==> src/rtl/adc_align_training_ctrl_if.sv <==
// Bundle of training-control signals between the LVDS frontend and its alignment sequencer.
// The sequencer connects through the slave modport; whatever drives the frontend side uses master.
interface adc_align_training_ctrl_if #(
    parameter int LANES     = 8,
    parameter int MAX_SLIPS = 2*LANES-1
);
    localparam int SLIP_W = $clog2(MAX_SLIPS+1);

    logic                 start;
    logic                 aligned;
    logic                 word_valid;
    logic [2*LANES-1:0]   word;
    logic                 fe_rst_n;
    logic                 bitslip;
    logic                 adc_test_en;
    logic                 wr_gate;
    logic                 locked;
    logic                 fail;
    logic [SLIP_W-1:0]    slip_count;
    logic [7:0]           retrain_count;
    logic [2:0]           state_dbg;

    modport master (
        output start, aligned, word_valid, word,
        input  fe_rst_n, bitslip, adc_test_en, wr_gate, locked, fail,
               slip_count, retrain_count, state_dbg
    );

    modport slave (
        input  start, aligned, word_valid, word,
        output fe_rst_n, bitslip, adc_test_en, wr_gate, locked, fail,
               slip_count, retrain_count, state_dbg
    );
endinterface

==> src/rtl/adc_align_training_ctrl.sv <==
// LVDS ADC alignment training sequencer (DCO domain): frontend reset, pattern check, bitslip, lock.
// Optional feature: define ALIGN_AUTO_RETRAIN_EN to retrain automatically when aligned drops in LOCKED.
module adc_align_training_ctrl #(
    parameter int                 LANES         = 8,
    parameter int                 SETTLE_CYCLES = 64,
    parameter int                 CHECK_WORDS   = 16,
    parameter int                 MAX_SLIPS     = 2*LANES-1,
    parameter logic [2*LANES-1:0] TRAIN_PATTERN = 16'hA55A
) (
    input  logic                        dco_clk,
    input  logic                        rst,
    adc_align_training_ctrl_if.slave    bus
);

    localparam int SLIP_W       = $clog2(MAX_SLIPS+1);
    localparam int CNT_W        = $clog2(SETTLE_CYCLES+1);
    localparam int MATCH_W      = $clog2(CHECK_WORDS+1);
    localparam int RESET_CYCLES = 4;

    typedef enum logic [2:0] {
        ST_IDLE     = 3'd0,
        ST_RESET_FE = 3'd1,
        ST_SETTLE   = 3'd2,
        ST_CHECK    = 3'd3,
        ST_SLIP     = 3'd4,
        ST_LOCKED   = 3'd5,
        ST_FAIL     = 3'd6
    } state_e;

    state_e               r_state;
    state_e               w_next_state;
    logic [CNT_W-1:0]     r_cnt;
    logic [CNT_W-1:0]     r_starve;
    logic [MATCH_W-1:0]   r_match_cnt;
    logic [SLIP_W-1:0]    r_slip_count;
    logic [7:0]           w_retrain_count;

    logic r_fe_rst_n, r_bitslip, r_adc_test_en, r_wr_gate, r_locked, r_fail;
    logic w_fe_rst_n, w_bitslip, w_adc_test_en, w_wr_gate, w_locked, w_fail;

    logic w_match, w_starved, w_mismatch, w_retrain;

    assign w_match    = bus.word_valid && bus.aligned && (bus.word == TRAIN_PATTERN);
    // A run of idle cycles as long as the settle time is treated like a bad word.
    assign w_starved  = !bus.word_valid && (r_starve == CNT_W'(SETTLE_CYCLES-1));
    assign w_mismatch = (bus.word_valid && !w_match) || w_starved;

`ifdef ALIGN_AUTO_RETRAIN_EN
    logic [7:0] r_retrain_count;

    assign w_retrain       = (r_state == ST_LOCKED) && !bus.aligned;
    assign w_retrain_count = r_retrain_count;

    always_ff @(posedge dco_clk or posedge rst) begin
        if (rst) begin
            r_retrain_count <= 8'd0;
        end else if (w_retrain && !bus.start && (r_retrain_count != 8'hFF)) begin
            r_retrain_count <= r_retrain_count + 8'd1;
        end
    end
`else
    assign w_retrain       = 1'b0;
    assign w_retrain_count = 8'd0;
`endif

    // State register plus the per-state counters that steer it.
    // NOTE: clocked state uses non-blocking assignments so every register samples pre-edge values.
    always_ff @(posedge dco_clk or posedge rst) begin
        if (rst) begin
            r_state      <= ST_IDLE;
            r_cnt        <= '0;
            r_starve     <= '0;
            r_match_cnt  <= '0;
            r_slip_count <= '0;
        end else begin
            r_state <= w_next_state;

            if (bus.start || (w_next_state != r_state)) begin
                r_cnt <= '0;
            end else if ((r_state == ST_RESET_FE) || (r_state == ST_SETTLE)) begin
                r_cnt <= r_cnt + 1'b1;
            end

            if ((r_state != ST_CHECK) || bus.word_valid) begin
                r_starve <= '0;
            end else begin
                r_starve <= r_starve + 1'b1;
            end

            if (r_state != ST_CHECK) begin
                r_match_cnt <= '0;
            end else if (w_match) begin
                r_match_cnt <= r_match_cnt + 1'b1;
            end

            // Every fresh training run, manual or automatic, starts counting slips from zero.
            if ((w_next_state == ST_RESET_FE) && (bus.start || (r_state != ST_RESET_FE))) begin
                r_slip_count <= '0;
            end else if (w_next_state == ST_SLIP) begin
                r_slip_count <= r_slip_count + 1'b1;
            end
        end
    end

    // NOTE: the default assignment at the top keeps this block free of inferred latches.
    always_comb begin
        w_next_state = r_state;
        case (r_state)
            ST_IDLE:     w_next_state = ST_IDLE;
            ST_RESET_FE: if (r_cnt == CNT_W'(RESET_CYCLES-1)) w_next_state = ST_SETTLE;
            ST_SETTLE:   if (r_cnt == CNT_W'(SETTLE_CYCLES-1)) w_next_state = ST_CHECK;
            ST_CHECK: begin
                if (w_match && (r_match_cnt == MATCH_W'(CHECK_WORDS-1))) begin
                    w_next_state = ST_LOCKED;
                end else if (w_mismatch) begin
                    w_next_state = (r_slip_count < SLIP_W'(MAX_SLIPS)) ? ST_SLIP : ST_FAIL;
                end
            end
            ST_SLIP:     w_next_state = ST_SETTLE;
            ST_LOCKED:   if (w_retrain) w_next_state = ST_RESET_FE;
            ST_FAIL:     w_next_state = ST_FAIL;
            default:     w_next_state = ST_IDLE;
        endcase
        if (bus.start) begin
            w_next_state = ST_RESET_FE;
        end
    end

    // Output values are decoded from the next state so the registered copies line up with r_state.
    always_comb begin
        w_fe_rst_n    = 1'b1;
        w_adc_test_en = 1'b0;
        w_bitslip     = 1'b0;
        w_locked      = 1'b0;
        w_fail        = 1'b0;
        w_wr_gate     = 1'b0;
        case (w_next_state)
            ST_IDLE:     w_fe_rst_n = 1'b0;
            ST_RESET_FE: begin
                w_fe_rst_n    = 1'b0;
                w_adc_test_en = 1'b1;
            end
            ST_SETTLE,
            ST_CHECK:    w_adc_test_en = 1'b1;
            ST_SLIP: begin
                w_adc_test_en = 1'b1;
                w_bitslip     = 1'b1;
            end
            ST_LOCKED: begin
                w_locked  = 1'b1;
                w_wr_gate = bus.aligned;
            end
            ST_FAIL:     w_fail = 1'b1;
            default:     w_fe_rst_n = 1'b0;
        endcase
    end

    always_ff @(posedge dco_clk or posedge rst) begin
        if (rst) begin
            r_fe_rst_n    <= 1'b0;
            r_bitslip     <= 1'b0;
            r_adc_test_en <= 1'b0;
            r_wr_gate     <= 1'b0;
            r_locked      <= 1'b0;
            r_fail        <= 1'b0;
        end else begin
            r_fe_rst_n    <= w_fe_rst_n;
            r_bitslip     <= w_bitslip;
            r_adc_test_en <= w_adc_test_en;
            r_wr_gate     <= w_wr_gate;
            r_locked      <= w_locked;
            r_fail        <= w_fail;
        end
    end

    assign bus.fe_rst_n      = r_fe_rst_n;
    assign bus.bitslip       = r_bitslip;
    assign bus.adc_test_en   = r_adc_test_en;
    assign bus.wr_gate       = r_wr_gate;
    assign bus.locked        = r_locked;
    assign bus.fail          = r_fail;
    assign bus.slip_count    = r_slip_count;
    assign bus.retrain_count = w_retrain_count;
    assign bus.state_dbg     = r_state;

endmodule
==> src/flat_wrapper.sv <==
// flat-port wrapper written by rule: the top's interface ports become plain ports
module adc_align_training_ctrl_flat 
#(
    parameter int                 LANES         = 8,
    parameter int                 SETTLE_CYCLES = 64,
    parameter int                 CHECK_WORDS   = 16,
    parameter int                 MAX_SLIPS     = 2*LANES-1,
    parameter logic [2*LANES-1:0] TRAIN_PATTERN = 16'hA55A
)
  (dco_clk, rst, bus_start, bus_aligned, bus_word_valid, bus_word, bus_fe_rst_n, bus_bitslip, bus_adc_test_en, bus_wr_gate, bus_locked, bus_fail, bus_slip_count, bus_retrain_count, bus_state_dbg);
  adc_align_training_ctrl_if #(.LANES(LANES), .MAX_SLIPS(MAX_SLIPS)) bus_i ();
  input  logic dco_clk;
  input  logic rst;
  input wire logic [$bits(bus_i.start)-1:0] bus_start;
  input wire logic [$bits(bus_i.aligned)-1:0] bus_aligned;
  input wire logic [$bits(bus_i.word_valid)-1:0] bus_word_valid;
  input wire logic [$bits(bus_i.word)-1:0] bus_word;
  output wire logic [$bits(bus_i.fe_rst_n)-1:0] bus_fe_rst_n;
  output wire logic [$bits(bus_i.bitslip)-1:0] bus_bitslip;
  output wire logic [$bits(bus_i.adc_test_en)-1:0] bus_adc_test_en;
  output wire logic [$bits(bus_i.wr_gate)-1:0] bus_wr_gate;
  output wire logic [$bits(bus_i.locked)-1:0] bus_locked;
  output wire logic [$bits(bus_i.fail)-1:0] bus_fail;
  output wire logic [$bits(bus_i.slip_count)-1:0] bus_slip_count;
  output wire logic [$bits(bus_i.retrain_count)-1:0] bus_retrain_count;
  output wire logic [$bits(bus_i.state_dbg)-1:0] bus_state_dbg;
  assign bus_i.start = bus_start;
  assign bus_i.aligned = bus_aligned;
  assign bus_i.word_valid = bus_word_valid;
  assign bus_i.word = bus_word;
  assign bus_fe_rst_n = bus_i.fe_rst_n;
  assign bus_bitslip = bus_i.bitslip;
  assign bus_adc_test_en = bus_i.adc_test_en;
  assign bus_wr_gate = bus_i.wr_gate;
  assign bus_locked = bus_i.locked;
  assign bus_fail = bus_i.fail;
  assign bus_slip_count = bus_i.slip_count;
  assign bus_retrain_count = bus_i.retrain_count;
  assign bus_state_dbg = bus_i.state_dbg;
  adc_align_training_ctrl #(.LANES(LANES), .SETTLE_CYCLES(SETTLE_CYCLES), .CHECK_WORDS(CHECK_WORDS), .MAX_SLIPS(MAX_SLIPS), .TRAIN_PATTERN(TRAIN_PATTERN)) u_core (.dco_clk(dco_clk), .rst(rst), .bus(bus_i));
endmodule
==> config.mk <==
export PLATFORM = asap7
export DESIGN_NAME = adc_align_training_ctrl_flat
export DESIGN_NICKNAME = d
export VERILOG_FILES = /design/src/rtl/adc_align_training_ctrl_if.sv /design/src/rtl/adc_align_training_ctrl.sv /design/src/flat_wrapper.sv
export SDC_FILE = /design/constraint.sdc
export NUM_CORES = 1
export LEC_CHECK = 0
export ABC_CLOCK_PERIOD_IN_PS = 360
export BUFFER_PORTS_ARGS = -buffer_cell BUFx2_ASAP7_75t_R
export CAP_MARGIN = 20
export CORE_MARGIN = 2
export CORE_UTILIZATION = 50
export CORNER = BC
export DETAILED_ROUTE_END_ITERATION = 10
export GPL_TIMING_DRIVEN = 0
export MAX_ROUTING_LAYER = M5
export PLACE_DENSITY = 0.74
export SLEW_MARGIN = 20
export SYNTH_ARGS = -nofsm -noshare
export SYNTH_HDL_FRONTEND = slang
export SYNTH_SLANG_ARGS = --single-unit
==> constraint.sdc <==
# times in ps, capacitances in fF
create_clock -name dco_clk -period 360 [get_ports dco_clk]
set_input_delay 36 -clock dco_clk [delete_from_list [all_inputs] [get_ports dco_clk]]
set_output_delay 36 -clock dco_clk [all_outputs]
set_load 1 [all_outputs]
======== After elaboration in Yosys (flattened, before gate mapping) ========
Cells that the tools add are included.
storage, ports and cells
  register bits ........................... 32
  bits of input ports ..................... 21
  output and inout bits ................... 21
  word-level logic and storage cells ...... 74
cells by class
  $add $sub $neg .......................... 4
  $lt $le $gt $ge ......................... 1
  equal/unequal tests ..................... 20
  mux-type cells .......................... 20
  reductions and logical operators ........ 18
operators by type and width
  cell                  count
  $mux 7                3
  $eq 3x3->1 const B    6
  $pmux 3 s6            1
  $eq 16x16->1 const B  1
  $mux 3                5
  $add 7x1->7 const B   2
  $eq 7x6->1 const B    2
  $eq 3x2->1 const B    4
  $mux 5                2
  $mux 4                2
  $eq 7x2->1 const B    1
  $eq 3x1->1 const B    2
  $logic_and 1x1->1     6
  $mux 1                6
  $reduce_bool 2->1     3
  $add 5x1->5 const B   1
  $eq 5x4->1 const B    1
  $logic_or 1x1->1      5
  $reduce_or 5->1       1
  $add 4x1->4 const B   1
  $lt 4x4->1 const B    1
  $reduce_or 4->1       1
  $ne 3x1->1 const B    1
  $ne 3x2->1 const B    1
  3 further kinds       4

======== Logic depth before layout (Yosys ltp) ========
Gate-level depths: netlist (run 1).
  depth in word-level cells ............... 12
  mapped depth ............................ 9
  depth with buffers taken out ............ 8

======== Worst setup path before layout (run 1) ========
No wires, ideal clock.
  path kind ............................... flip-flop to flip-flop
  start point ............................. register u_core.r_starve[0]
  end point ............................... register u_core.r_slip_count[1], in the netlist u_core.bus.slip_count[1]
  setup time .............................. 14.6 ps
  arrival time ............................ 211.7 ps
  required time ........................... 345.4 ps
  slack ................................... 133.7 ps
  cell stages (with the launch flop) ...... 8
  buffers on the path ..................... 0
  period minus slack after synthesis ...... 226.3 ps
  path through ............................ DFFASRHQNx1 OR5x2 OA31x2 NOR2x1 OA21x2 OA21x2 AND5x1 AO21x2
between the ends
  cells in the longest elaborated chain, start to end .. 10
  elaborated cells between the ends (all ways) .. 12
  those cells by class .................... 3 x eq/ne; 5 x mux; 4 x reduce/logical
RTL lines
  element                                      RTL line                        source
  from (decl)                                  adc_align_training_ctrl.sv:33   logic [CNT_W-1:0] r_starve;
  from (signal assigned)                       adc_align_training_ctrl.sv:87   r_starve <= r_starve + 1'b1;
  $eq 7x6->1 (*)                               adc_align_training_ctrl.sv:45   assign w_starved = !bus.word_valid && (r_starve == CNT_W'(SETTLE_CYCLES-1));
  $logic_and 1x1->1 (*)                        adc_align_training_ctrl.sv:45
  $logic_or 1x1->1 (*)                         adc_align_training_ctrl.sv:46   assign w_mismatch = (bus.word_valid && !w_match) || w_starved;
  $mux 3 (*)                                   adc_align_training_ctrl.sv:115  end else if (w_mismatch) begin
  $mux 3 (*)                                   adc_align_training_ctrl.sv:113  if (w_match && (r_match_cnt == MATCH_W'(CHECK_WORDS-1))) begin
  $pmux 3 s6 (*)                               adc_align_training_ctrl.sv:108  case (r_state)
  $mux 3 (*)                                   adc_align_training_ctrl.sv:124  if (bus.start) begin
  $eq 3x1->1                                   adc_align_training_ctrl.sv:97   if ((w_next_state == ST_RESET_FE) && (bus.start || (r_state != ST_RESET_FE))) begin
  $logic_and 1x1->1                            adc_align_training_ctrl.sv:97
  $mux 4 or $reduce_bool 2->1 (tied branches)  --
  to (signal assigned)                         adc_align_training_ctrl.sv:100  r_slip_count <= r_slip_count + 1'b1;
  to (decl)                                    adc_align_training_ctrl.sv:35   logic [SLIP_W-1:0] r_slip_count;
Mark *: on every way between the ends. The rest lies on a longest branch, timed or not.
A chain may end at the register's enable or synchronous reset.

======== Final worst setup path (run 1) ========
  start point ............................. register u_core.r_state[1], in the netlist u_core.bus.state_dbg[1]
  end point ............................... register u_core.r_cnt[6]
between the ends
  cells in the longest elaborated chain, start to end .. 7
  elaborated cells between the ends (all ways) .. 17
  those cells by class .................... 7 x eq/ne; 7 x mux; 3 x reduce/logical
RTL lines
  element                                      RTL line                        source
  from (decl)                                  adc_align_training_ctrl.sv:30   state_e r_state;
  from (signal assigned)                       adc_align_training_ctrl.sv:76   r_state <= w_next_state;
  $mux 3                                       adc_align_training_ctrl.sv:115
  $mux 3                                       adc_align_training_ctrl.sv:113
  $pmux 3 s6                                   adc_align_training_ctrl.sv:108
  $mux 3                                       adc_align_training_ctrl.sv:124
  $ne 3x3->1                                   adc_align_training_ctrl.sv:78   if (bus.start || (w_next_state != r_state)) begin
  $logic_or 1x1->1                             adc_align_training_ctrl.sv:78
  $mux 7 or $reduce_bool 2->1 (tied branches)  --
  to (signal assigned)                         adc_align_training_ctrl.sv:81   r_cnt <= r_cnt + 1'b1;
  to (decl)                                    adc_align_training_ctrl.sv:32   logic [CNT_W-1:0] r_cnt;
Several ways; a longest one is shown, not always the timed one.

==> results of run 1 <==
## metrics by stage
| step | utilization | cells |
|---|---|---|
| 2_1_floorplan | - | 232 |
| 3_3_place_gp | 0.622 | 319 |
| 3_5_place_dp | 0.622 | 319 |
| 4_1_cts | 0.634 | 327 |
| 5_1_grt | 0.634 | 327 |
| 6_report | 0.634 | 327 |
## final cells by class
type | count | area (um2) | share of cell area
clock buffers | 8 | 0.685 | 0.0200
inverters | 30 | 1.43 | 0.0418
multi-input cells | 118 | 13.2 | 0.386
flip-flops and latches | 32 | 12.1 | 0.355
plain buffers | 12 | 1.02 | 0.0298
repair buffers | 33 | 2.41 | 0.0703
well taps | 54 | 1.57 | 0.0460
tie cells | 40 | 1.75 | 0.0512
## Yosys cell counts (2+ instances only)
| library cell | count | area [um2] |
|---|---|---|
| AND4x1 | 8 | 0.816 |
| AND3x1 | 16 | 1.40 |
| INVx2 | 3 | 0.175 |
| DFFASRHQNx1 | 32 | 12.1 |
| AO31x2 | 4 | 0.933 |
| AO21x1 | 5 | 0.437 |
| XNOR2x2 | 3 | 0.481 |
| BUFx2 | 10 | 0.729 |
| BUFx6f | 2 | 0.292 |
| XOR2x2 | 6 | 0.962 |
| OA21x2 | 4 | 0.408 |
| AND2x2 | 10 | 0.875 |
| AND5x1 | 2 | 0.233 |
| INVx1 | 25 | 1.09 |
| OR2x2 | 4 | 0.350 |
| AND3x2 | 2 | 0.204 |
| NOR2x1 | 9 | 0.787 |
| OR3x1 | 10 | 0.875 |
| AND3x4 | 2 | 0.408 |
| OR4x1 | 5 | 0.510 |
| OAI21x1 | 8 | 0.933 |
| AOI21x1 | 4 | 0.467 |
| NAND2x1 | 6 | 0.525 |
## routing by layer
metal	wire length, um	track usage
M2	197	0.105
M5	24	0.0196
M7	0	-
M3	232	0.0859
M4	48	0.0215
M6	0	-
## registers in the layout, summed over array words and instances (netlist names), 3 cells and up
| signal | cells |
|---|---|
| u_core.r_cnt | 7 |
| u_core.r_starve | 7 |
| u_core.r_match_cnt | 5 |
| u_core.bus.slip_count | 4 |
| u_core.bus.state_dbg | 3 |
## kinds of logic after synthesis
kind of cell,share of synthesized area
simple gates,0.276
other cells,0.00314
compound gates,0.140
xor+xnor,0.0581
flops,0.435
buf+inv,0.0879
## where the power goes
part | leakage (nW) | internal (mW) | switching [mW]
Clock | 0.457 | 0.0381 | 0.0438
Sequential | 3.26 | 0.101 | 0.0137
Combinational | 12.8 | 0.0842 | 0.0990
Total | 16.5 | 0.224 | 0.156
## layout by cell type (no fill, tap or decap), types with 8 or more instances in the layout
cell type    synthesis  layout
AND4x1               8       8
AND2x2              10      10
NOR2x1               9       9
BUFx2               10      50
AND3x1              16      16
TIEHIx1              1      32
OR3x1               10      10
DFFASRHQNx1         32      32
TIELOx1              1       8
INVx1               25      25
OAI21x1              8       8
## worst paths after layout
kind                                                      startpoint                                    to  slack, ps
worst max-delay path               u_core.bus.state_dbg[1]$_DFF_PP0_           u_core.r_cnt[6]$_DFFE_PP0P_        121
worst min-delay path                                     bus_aligned          u_core.bus.wr_gate$_DFF_PP0_         10
worst max register to register     u_core.bus.state_dbg[1]$_DFF_PP0_           u_core.r_cnt[6]$_DFFE_PP0P_        121
worst min register to register  u_core.bus.slip_count[3]$_DFFE_PP0P_  u_core.bus.slip_count[3]$_DFFE_PP0P_         42
max in group asynchronous                                        rst  u_core.bus.slip_count[0]$_DFFE_PP0P_        281
min in group asynchronous                                        rst          u_core.bus.wr_gate$_DFF_PP0_         44
==> results.cfg, run 1 <==
[synth]
synthArstFlopShare = 1.00
syn_inst = 194
avgSynthCellArea_um2 = 0.144
synth.distinct_cells = 37
dominantRegCellSynth = DFFASRHQNx1
yosysWarnings = 1
ys_ff_latch = 32
syn_area_um2 = 27.9
yosysSeqAreaShare = 0.435

[global_route]
grt_pass1_vias = 1758
grt_max_degree = 33
track_usage = 0.0616
grt_pass1_wl_um = 822
gr-total-overflow = 0

[timing]
slew_violations = 0
hold_violations = 0
min_period_over_period = 0.663
hold_slack_ps = 10.1
skew_ps = 3.37
tightest_slew_ps = 195
slew_headroom = 0.390
tns_ps = 0
max_freq_mhz = 4190
setup_slack_ps = 121
period_needed_ps = 239
setup_viol = 0
rsz0062_at_grt = false

[flow_run]
max_cap_viol_count = 0

[die]
rows = 27
fp.dieW_um = 11.5
io_pins = 42
start_util = 0.517
core_area_um2 = 53.9
die_h_um = 11.5
dieArea_um2 = 131

[worst_setup_path]
cp_top_family = simple AND/OR/NAND/NOR gates
cp_max_fo = 5
end_kind = flip-flop
reg2reg_depth = 7
path_buf_inv = 0
required_ps = 385
crit_chain = XNOR2x1 > OR4x1 > OR3x1 > OR2x2 > NOR2x1 > XNOR2x2 > AND3x2
worstSetupPathType = flip-flop to flip-flop
cp-start-kind = flip-flop
crit_arrival_ps = 264
critical-path-max-stage-delay_ps = 60
worstSetupPathDepth = 7
cp_slowest_cell = DFFASRHQNx1

[pwr]
leakage_nw = 16.5
p_per_area_mw_per_mm2 = 11100
p_total_mw = 0.380
ir_worst_vdd_uv = 3590

[placement]
gp_congestion = 0.617
io_buffers = 33
place_area_um2 = 33.5
place_ws_ps = 125
hpwl_um = 402

[clock_tree]
clockBufferDepth = 2
clkTransAtPathRegs_ps = 22
cts_setup_buffers = 0
cts_max_level = 2
cts_tree = done
cts_buffers = 5
clock_sinks = 32
root_buffer = BUFx2
clkLatencyLatePin_ps = 37
cts_resized = 0
holdBufCountCts = 0

[finish]
final_area_um2 = 34.2
area.growth.synth_to_final_pct = 22.7
final_net_count = 293
drive_above_1_share = 0.359
diodes = 0
fillers = 302

[detailed_routing]
post_drt_wl_per_cell_um = 1.54
drt_iter0_drc = 50
drc = 0
num_vias = 1924
vias_per_cell = 5.88
wl_um = 502
firstDrtPassIters = 4
final_antenna_net_count = 0

[hold_path]
hold_depth = 2
hp-class = input port to flip-flop

[status]
status = complete, no violations
Note: power is estimated with default switching activity, not from simulation.
==> run 2, diff against run 1 <==
- ABC_AREA: unset -> 1
- ABC_CLOCK_PERIOD_IN_PS: 360 -> 196
- PLACE_DENSITY: 0.74 -> 0.77
- clock period: 360 -> 196 ps (I/O delays scaled with it)
==> results.cfg, run 2 <==
[synth]
synthArstFlopShare = 1.00
ys_ff_latch = 32
yosysTopAreaCell = DFFASRHQNx1
synth.area.top_cells = DFFASRHQNx1 40%, NOR2x1 11%, NAND2x1 8.7%
synth_common_cells = 45 x INVx1, 37 x NOR2x1, 32 x DFFASRHQNx1
synth.distinct_cells = 27
yosysMostFrequentCell = INVx1
yosysSeqAreaShare = 0.404
syn_inst = 240
syn_area_um2 = 30.0
avgSynthCellArea_um2 = 0.125
dominantRegCellSynth = DFFASRHQNx1
synth.top_cell.area_share = 0.404
yosysWarnings = 1

[clock_tree]
clockBufferDepth = 2
clkTransAtPathRegs_ps = 26
cts_max_level = 2
clkLatencyLatePin_ps = 39
cts_tree = done
clock_sinks = 32
root_buffer = BUFx2
cts_buffers = 5

[hold_path]
hold_depth = 3
holdCritStartpoint = bus_word_valid
hp-class = input port to flip-flop
worstHoldEndpoint = u_core.r_starve[0]$_DFF_PP0_

[timing]
min_period_over_period = 1.06
slew_headroom = 0.392
tightest_slew_ps = 195
max_freq_mhz = 4830
rsz0062_at_grt = true
slew_violations = 0
tns_ps = -59.1
setup_slack_ps = -11.0
period_needed_ps = 207
setup_viol = 9
hold_violations = 0
skew_ps = 4.36

[global_route]
grt_max_degree = 33
grt_pass1_wl_um = 914
grt_pass1_vias = 2106
gr-total-overflow = 0
track_usage = 0.0659

[finish]
final_common_cell = BUFx2
top_regs = u_core.r_cnt (7), u_core.r_starve (7), u_core.r_match_cnt (5)
drive_above_1_share = 0.344
layout_common_cells = 50 x BUFx2, 43 x INVx1, 37 x NOR2x1
final_net_count = 372
diodes = 0
area.growth.synth_to_final_pct = 32.2

[status]
violations = setup timing
status = finished, violations left

[worst_setup_path]
cp_max_fo = 4
required_ps = 221
crit_chain = INVx2 > AND3x1 > NAND2x1 > INVx1 > NAND3x1 > NAND2x1 > OAI21x1 > INVx2 > NAND3x2 > OAI21x1 > NOR2x1
rr_endpoint = u_core.bus.slip_count[2]$_DFFE_PP0P_
r2r_start = u_core.r_match_cnt[0]$_DFFE_PP0P_
worstSetupPathDepth = 11
critical-path-max-stage-delay_ps = 49
reg2reg_depth = 11
end_kind = flip-flop
cp-start-kind = flip-flop
cp_slowest_cell = DFFASRHQNx1
worstSetupPathType = flip-flop to flip-flop
cp_top_family = simple AND/OR/NAND/NOR gates
rrSetupSlack_ps = -11
crit_arrival_ps = 232
path_buf_inv = 3

[pwr]
leakage_nw = 22.3
p_total_mw = 0.600
ir_worst_vdd_uv = 5470
p_per_area_mw_per_mm2 = 15100

[placement]
gp_congestion = 0.584
hpwl_um = 417
io_buffers = 33

[detailed_routing]
route.m3.wl_um = 285
wl_um = 544
wl_m2_um = 190
final_antenna_net_count = 0
post_drt_wl_per_cell_um = 1.33
vias_per_cell = 5.29
firstDrtPassIters = 2
drc = 0
num_vias = 2160
dr_wl_m4_um = 42
drt_iter0_drc = 56

[die]
core_area_um2 = 58.0
start_util = 0.518
die_h_um = 11.8
io_pins = 42
dieArea_um2 = 138
fp.dieW_um = 11.8
rows = 28

[flow_run]
max_cap_viol_count = 0
run 2: kinds of logic (layout without fill, tap and decap cells):
logic type             Yosys count  count (layout)  share of synthesized area
AO/OA/AOI/OAI                   24              24                     0.0873
XOR/XNOR                         8               8                     0.0432
buffers and inverters           61             135                      0.103
flip-flops                      32              32                      0.404
other                            2              40                    0.00291
AND/OR/NAND/NOR                113             113                      0.360
run 2: layer usage:
layer  vias to the layer above  share of wire  GRT usage
M7                           -              0          -
M6                           0              0          -
M5                           0          0.048     0.0179
M4                          35          0.077     0.0200
M3                          99           0.52      0.110
M2                        1130           0.35     0.0968
M1                         896              -          -
run 2: how the worst max path moves through the flow:
stage | from | endpoint
floorplan | u_core.r_starve[0]$_DFF_PP0_ | u_core.bus.slip_count[0]$_DFFE_PP0P_
global placement | u_core.r_starve[0]$_DFF_PP0_ | u_core.bus.slip_count[1]$_DFFE_PP0P_
detailed placement | u_core.r_starve[0]$_DFF_PP0_ | u_core.bus.slip_count[2]$_DFFE_PP0P_
CTS | u_core.bus.state_dbg[0]$_DFF_PP0_ | u_core.bus.slip_count[0]$_DFFE_PP0P_
global route | u_core.r_match_cnt[3]$_DFFE_PP0P_ | u_core.bus.slip_count[2]$_DFFE_PP0P_
finish | u_core.r_match_cnt[0]$_DFFE_PP0P_ | u_core.bus.slip_count[2]$_DFFE_PP0P_
run 2: worst register-to-register path, stage delays in order, from the launching register on:
cell and delay (ps):
DFFASRHQNx1 49, INVx2 8, AND3x1 13, NAND2x1 12, INVx1 10, NAND3x1 18, NAND2x1 10, OAI21x1 20
INVx2 14, NAND3x2 18, OAI21x1 12, NOR2x1 10
run 2: what timing repair did:
| action | 4_1_cts | 5_1_grt |
|---|---|---|
| hold buffers | 2 | 1 |
| pin swaps | 15 | 8 |
| gates resized for setup | 5 | 0 |
| setup endpoints to repair | 15 | 15 |
| endpoints found under the hold margin | 3 | 1 |
| setup buffers | 24 | 6 |
run 2: cell type report:
| class | count | area, um2 |
|---|---|---|
| multi-input cells | 145 | 15.0 |
| clock buffers | 7 | 0.671 |
| flip-flops and latches | 32 | 12.1 |
| well taps | 56 | 1.63 |
| fillers | 331 | 18.2 |
| repair buffers | 66 | 5.31 |
| inverters | 52 | 2.41 |
| tie cells | 40 | 1.75 |
| clock inverters | 1 | 0.0729 |
| plain buffers | 9 | 0.729 |
run 2: through the flow:
step / worst slack (ps) / area [um2] / hold WS [ps] / utilization / std cells
detailed placement: -23.3 / 35.9 / 32.5 / 0.619 / 367
global placement: -21.9 / 35.9 / 31.9 / 0.619 / 367
finish: -11.0 / 39.7 / 3.40 / 0.685 / 408
CTS: -11.0 / 39.1 / 0.351 / 0.675 / 401
floorplan: -8.05 / 31.8 / 13.6 / - / 278
global route: -15.2 / 39.7 / 3.61 / 0.685 / 408
run 2: power breakdown:
group | switching, mW | internal, mW
logic | 0.133 | 0.115
registers | 0.0126 | 0.171
clock network | 0.0900 | 0.0779
==> run 3, diff against run 2 <==
- BUFFER_PORTS_ARGS: -buffer_cell BUFx2_ASAP7_75t_R -> unset
- CTS_CLUSTER_DIAMETER: unset -> 10
- DONT_BUFFER_PORTS: unset -> 1
- PLACE_DENSITY: 0.77 -> 0.7
==> results.cfg, run 3 (synthesized netlist as in run 2, its figures left out) <==
[status]
status = finished, violations left
violations = setup timing

[worst_setup_path]
cp-start-kind = flip-flop
cp_max_fo = 5
crit_arrival_ps = 230
worstSetupPathType = flip-flop to flip-flop
end_kind = flip-flop
required_ps = 220

[finish]
fillers = 325
seq_area_um2 = 12.1
final_common_cell = INVx1
drive_above_1_share = 0.287
multiInputGateArea_um2 = 15.1
top_regs = u_core.r_cnt (7), u_core.r_starve (7), u_core.r_match_cnt (5)
diodes = 0
area.growth.synth_to_final_pct = 24.7
final_net_count = 341
final_cell_count_no_fill = 377
layout_common_cells = 43 x INVx1, 37 x NOR2x1, 32 x DFFASRHQNx1, 32 x TIEHIx1, 26 x NAND2x1
fin_util = 0.646

[pwr]
p_per_area_mw_per_mm2 = 15000
pwr-share-comb = 0.399
p_total_mw = 0.562
switching_share = 0.393
switchingPower_mw = 0.221
p_int_mw = 0.341
power_frac_clock = 0.270
leakage_nw = 20.3
pwr-share-seq = 0.331
ir_worst_vdd_uv = 4520

[clock_tree]
clkLatencyLatePin_ps = 37
clockBufferDepth = 2
cts_tree = done
cts_max_level = 2
cts_buffers = 5
clkTransAtPathRegs_ps = 22
clock_sinks = 32
root_buffer = BUFx2

[detailed_routing]
post_drt_wl_per_cell_um = 1.44
vias_per_cell = 5.49
drc = 0
num_vias = 2068
wl_m2_um = 208
route.m3.wl_um = 242
wl_um = 541
dr_wl_m4_um = 46
firstDrtPassIters = 3
drt_iter0_drc = 64
final_antenna_net_count = 0

[timing]
hold_slack_ps = 2.59
max_freq_mhz = 4860
slew_headroom = 0.389
period_needed_ps = 206
hold_violations = 0
tightest_slew_ps = 195
setup_slack_ps = -9.80
skew_ps = 2.98
rsz0062_at_grt = true
setup_viol = 15
min_period_over_period = 1.05
slew_violations = 0

[global_route]
track_usage = 0.0617
gr-total-overflow = 0
grt_pass1_wl_um = 839
grt_pass1_vias = 1881
grt_max_degree = 33

[die]
io_pins = 42
die_h_um = 11.8
core_area_um2 = 58.0
dieArea_um2 = 138
fp.dieW_um = 11.8
rows = 28
start_util = 0.518

[placement]
gp_congestion = 0.606
io_buffers = 0
dp.cells = 334
hpwl_um = 407
place_ws_ps = -20.8

[flow_run]
max_cap_viol_count = 0

[hold_path]
hp-class = input port to flip-flop
[run 3: cell types whose count changed in the layout (fill, tap and decap cells not counted), sizes merged]
cell	change
BUF	-30
INV	-1
[run 3: routing by layer]
layer	up-vias	track usage	share of wire
M7	-	-	0
M6	0	-	0
M5	0	0.0269	0.079
M4	26	0.0221	0.085
M3	81	0.0869	0.45
M2	1126	0.0982	0.38
M1	835	-	-
[run 3: worst paths after layout]
kind                                                        endpoint  slack, ps                                 start  cells past startpoint
worst min register to register  u_core.bus.slip_count[3]$_DFFE_PP0P_         41  u_core.bus.slip_count[3]$_DFFE_PP0P_                      1
max in group asynchronous                  u_core.bus.fail$_DFF_PP0_        149                                   rst                      1
min in group asynchronous                u_core.r_cnt[1]$_DFFE_PP0P_         19                                   rst                      1
worst max-delay path            u_core.bus.slip_count[0]$_DFFE_PP0P_        -10     u_core.r_match_cnt[0]$_DFFE_PP0P_                     11
worst min-delay path               u_core.bus.state_dbg[0]$_DFF_PP0_          3                             bus_start                      4
worst max register to register  u_core.bus.slip_count[0]$_DFFE_PP0P_        -10     u_core.r_match_cnt[0]$_DFFE_PP0P_                     11
[run 3: cell type report]
cell class	count	area share
repair buffers	35	0.0813
clock buffers	8	0.0183
well taps	56	0.0436
inverters	52	0.0642
tie cells	40	0.0467
plain buffers	9	0.0195
flip-flops and latches	32	0.324
multi-input cells	145	0.403
[run 3: repair_timing]
| action | CTS | global route |
|---|---|---|
| endpoints found under the setup margin | 15 | 17 |
| pin swaps | 10 | 21 |
| setup buffers | 11 | 14 |
| cloned | 0 | 0 |
| hold buffers | 9 | 1 |
| hold endpoints to repair | 11 | 2 |
| resized for setup | 2 | 5 |
[run 3: power groups by stage]
stage	sequential [mW]	clock [mW]	combinational [mW]
after floorplan	0.191	0	0.169
after global placement	0.193	0	0.181
after detailed placement	0.193	0	0.183
after CTS	0.185	0.154	0.201
after global routing	0.187	0.163	0.234
final	0.186	0.152	0.224
[run 3: metrics by stage]
step / setup TNS (ps) / instance area, um2
final: -108 / 37.5
after floorplan: -59.9 / 31.8
after detailed placement: -233 / 33.5
after global routing: -205 / 37.5
after global placement: -209 / 33.5
after CTS: -131 / 35.8
[run 3: critical path: stages (launching register included)]
cell,delay [ps]
DFFASRHQNx1,49
INVx2,12
AND3x1,20
NAND2x1,10
INVx1,10
NAND3x1,13
NAND2x2,10
OAI21x1,14
BUFx6f,17
NOR3x2,15
NOR2x1,11
NOR2x1,8
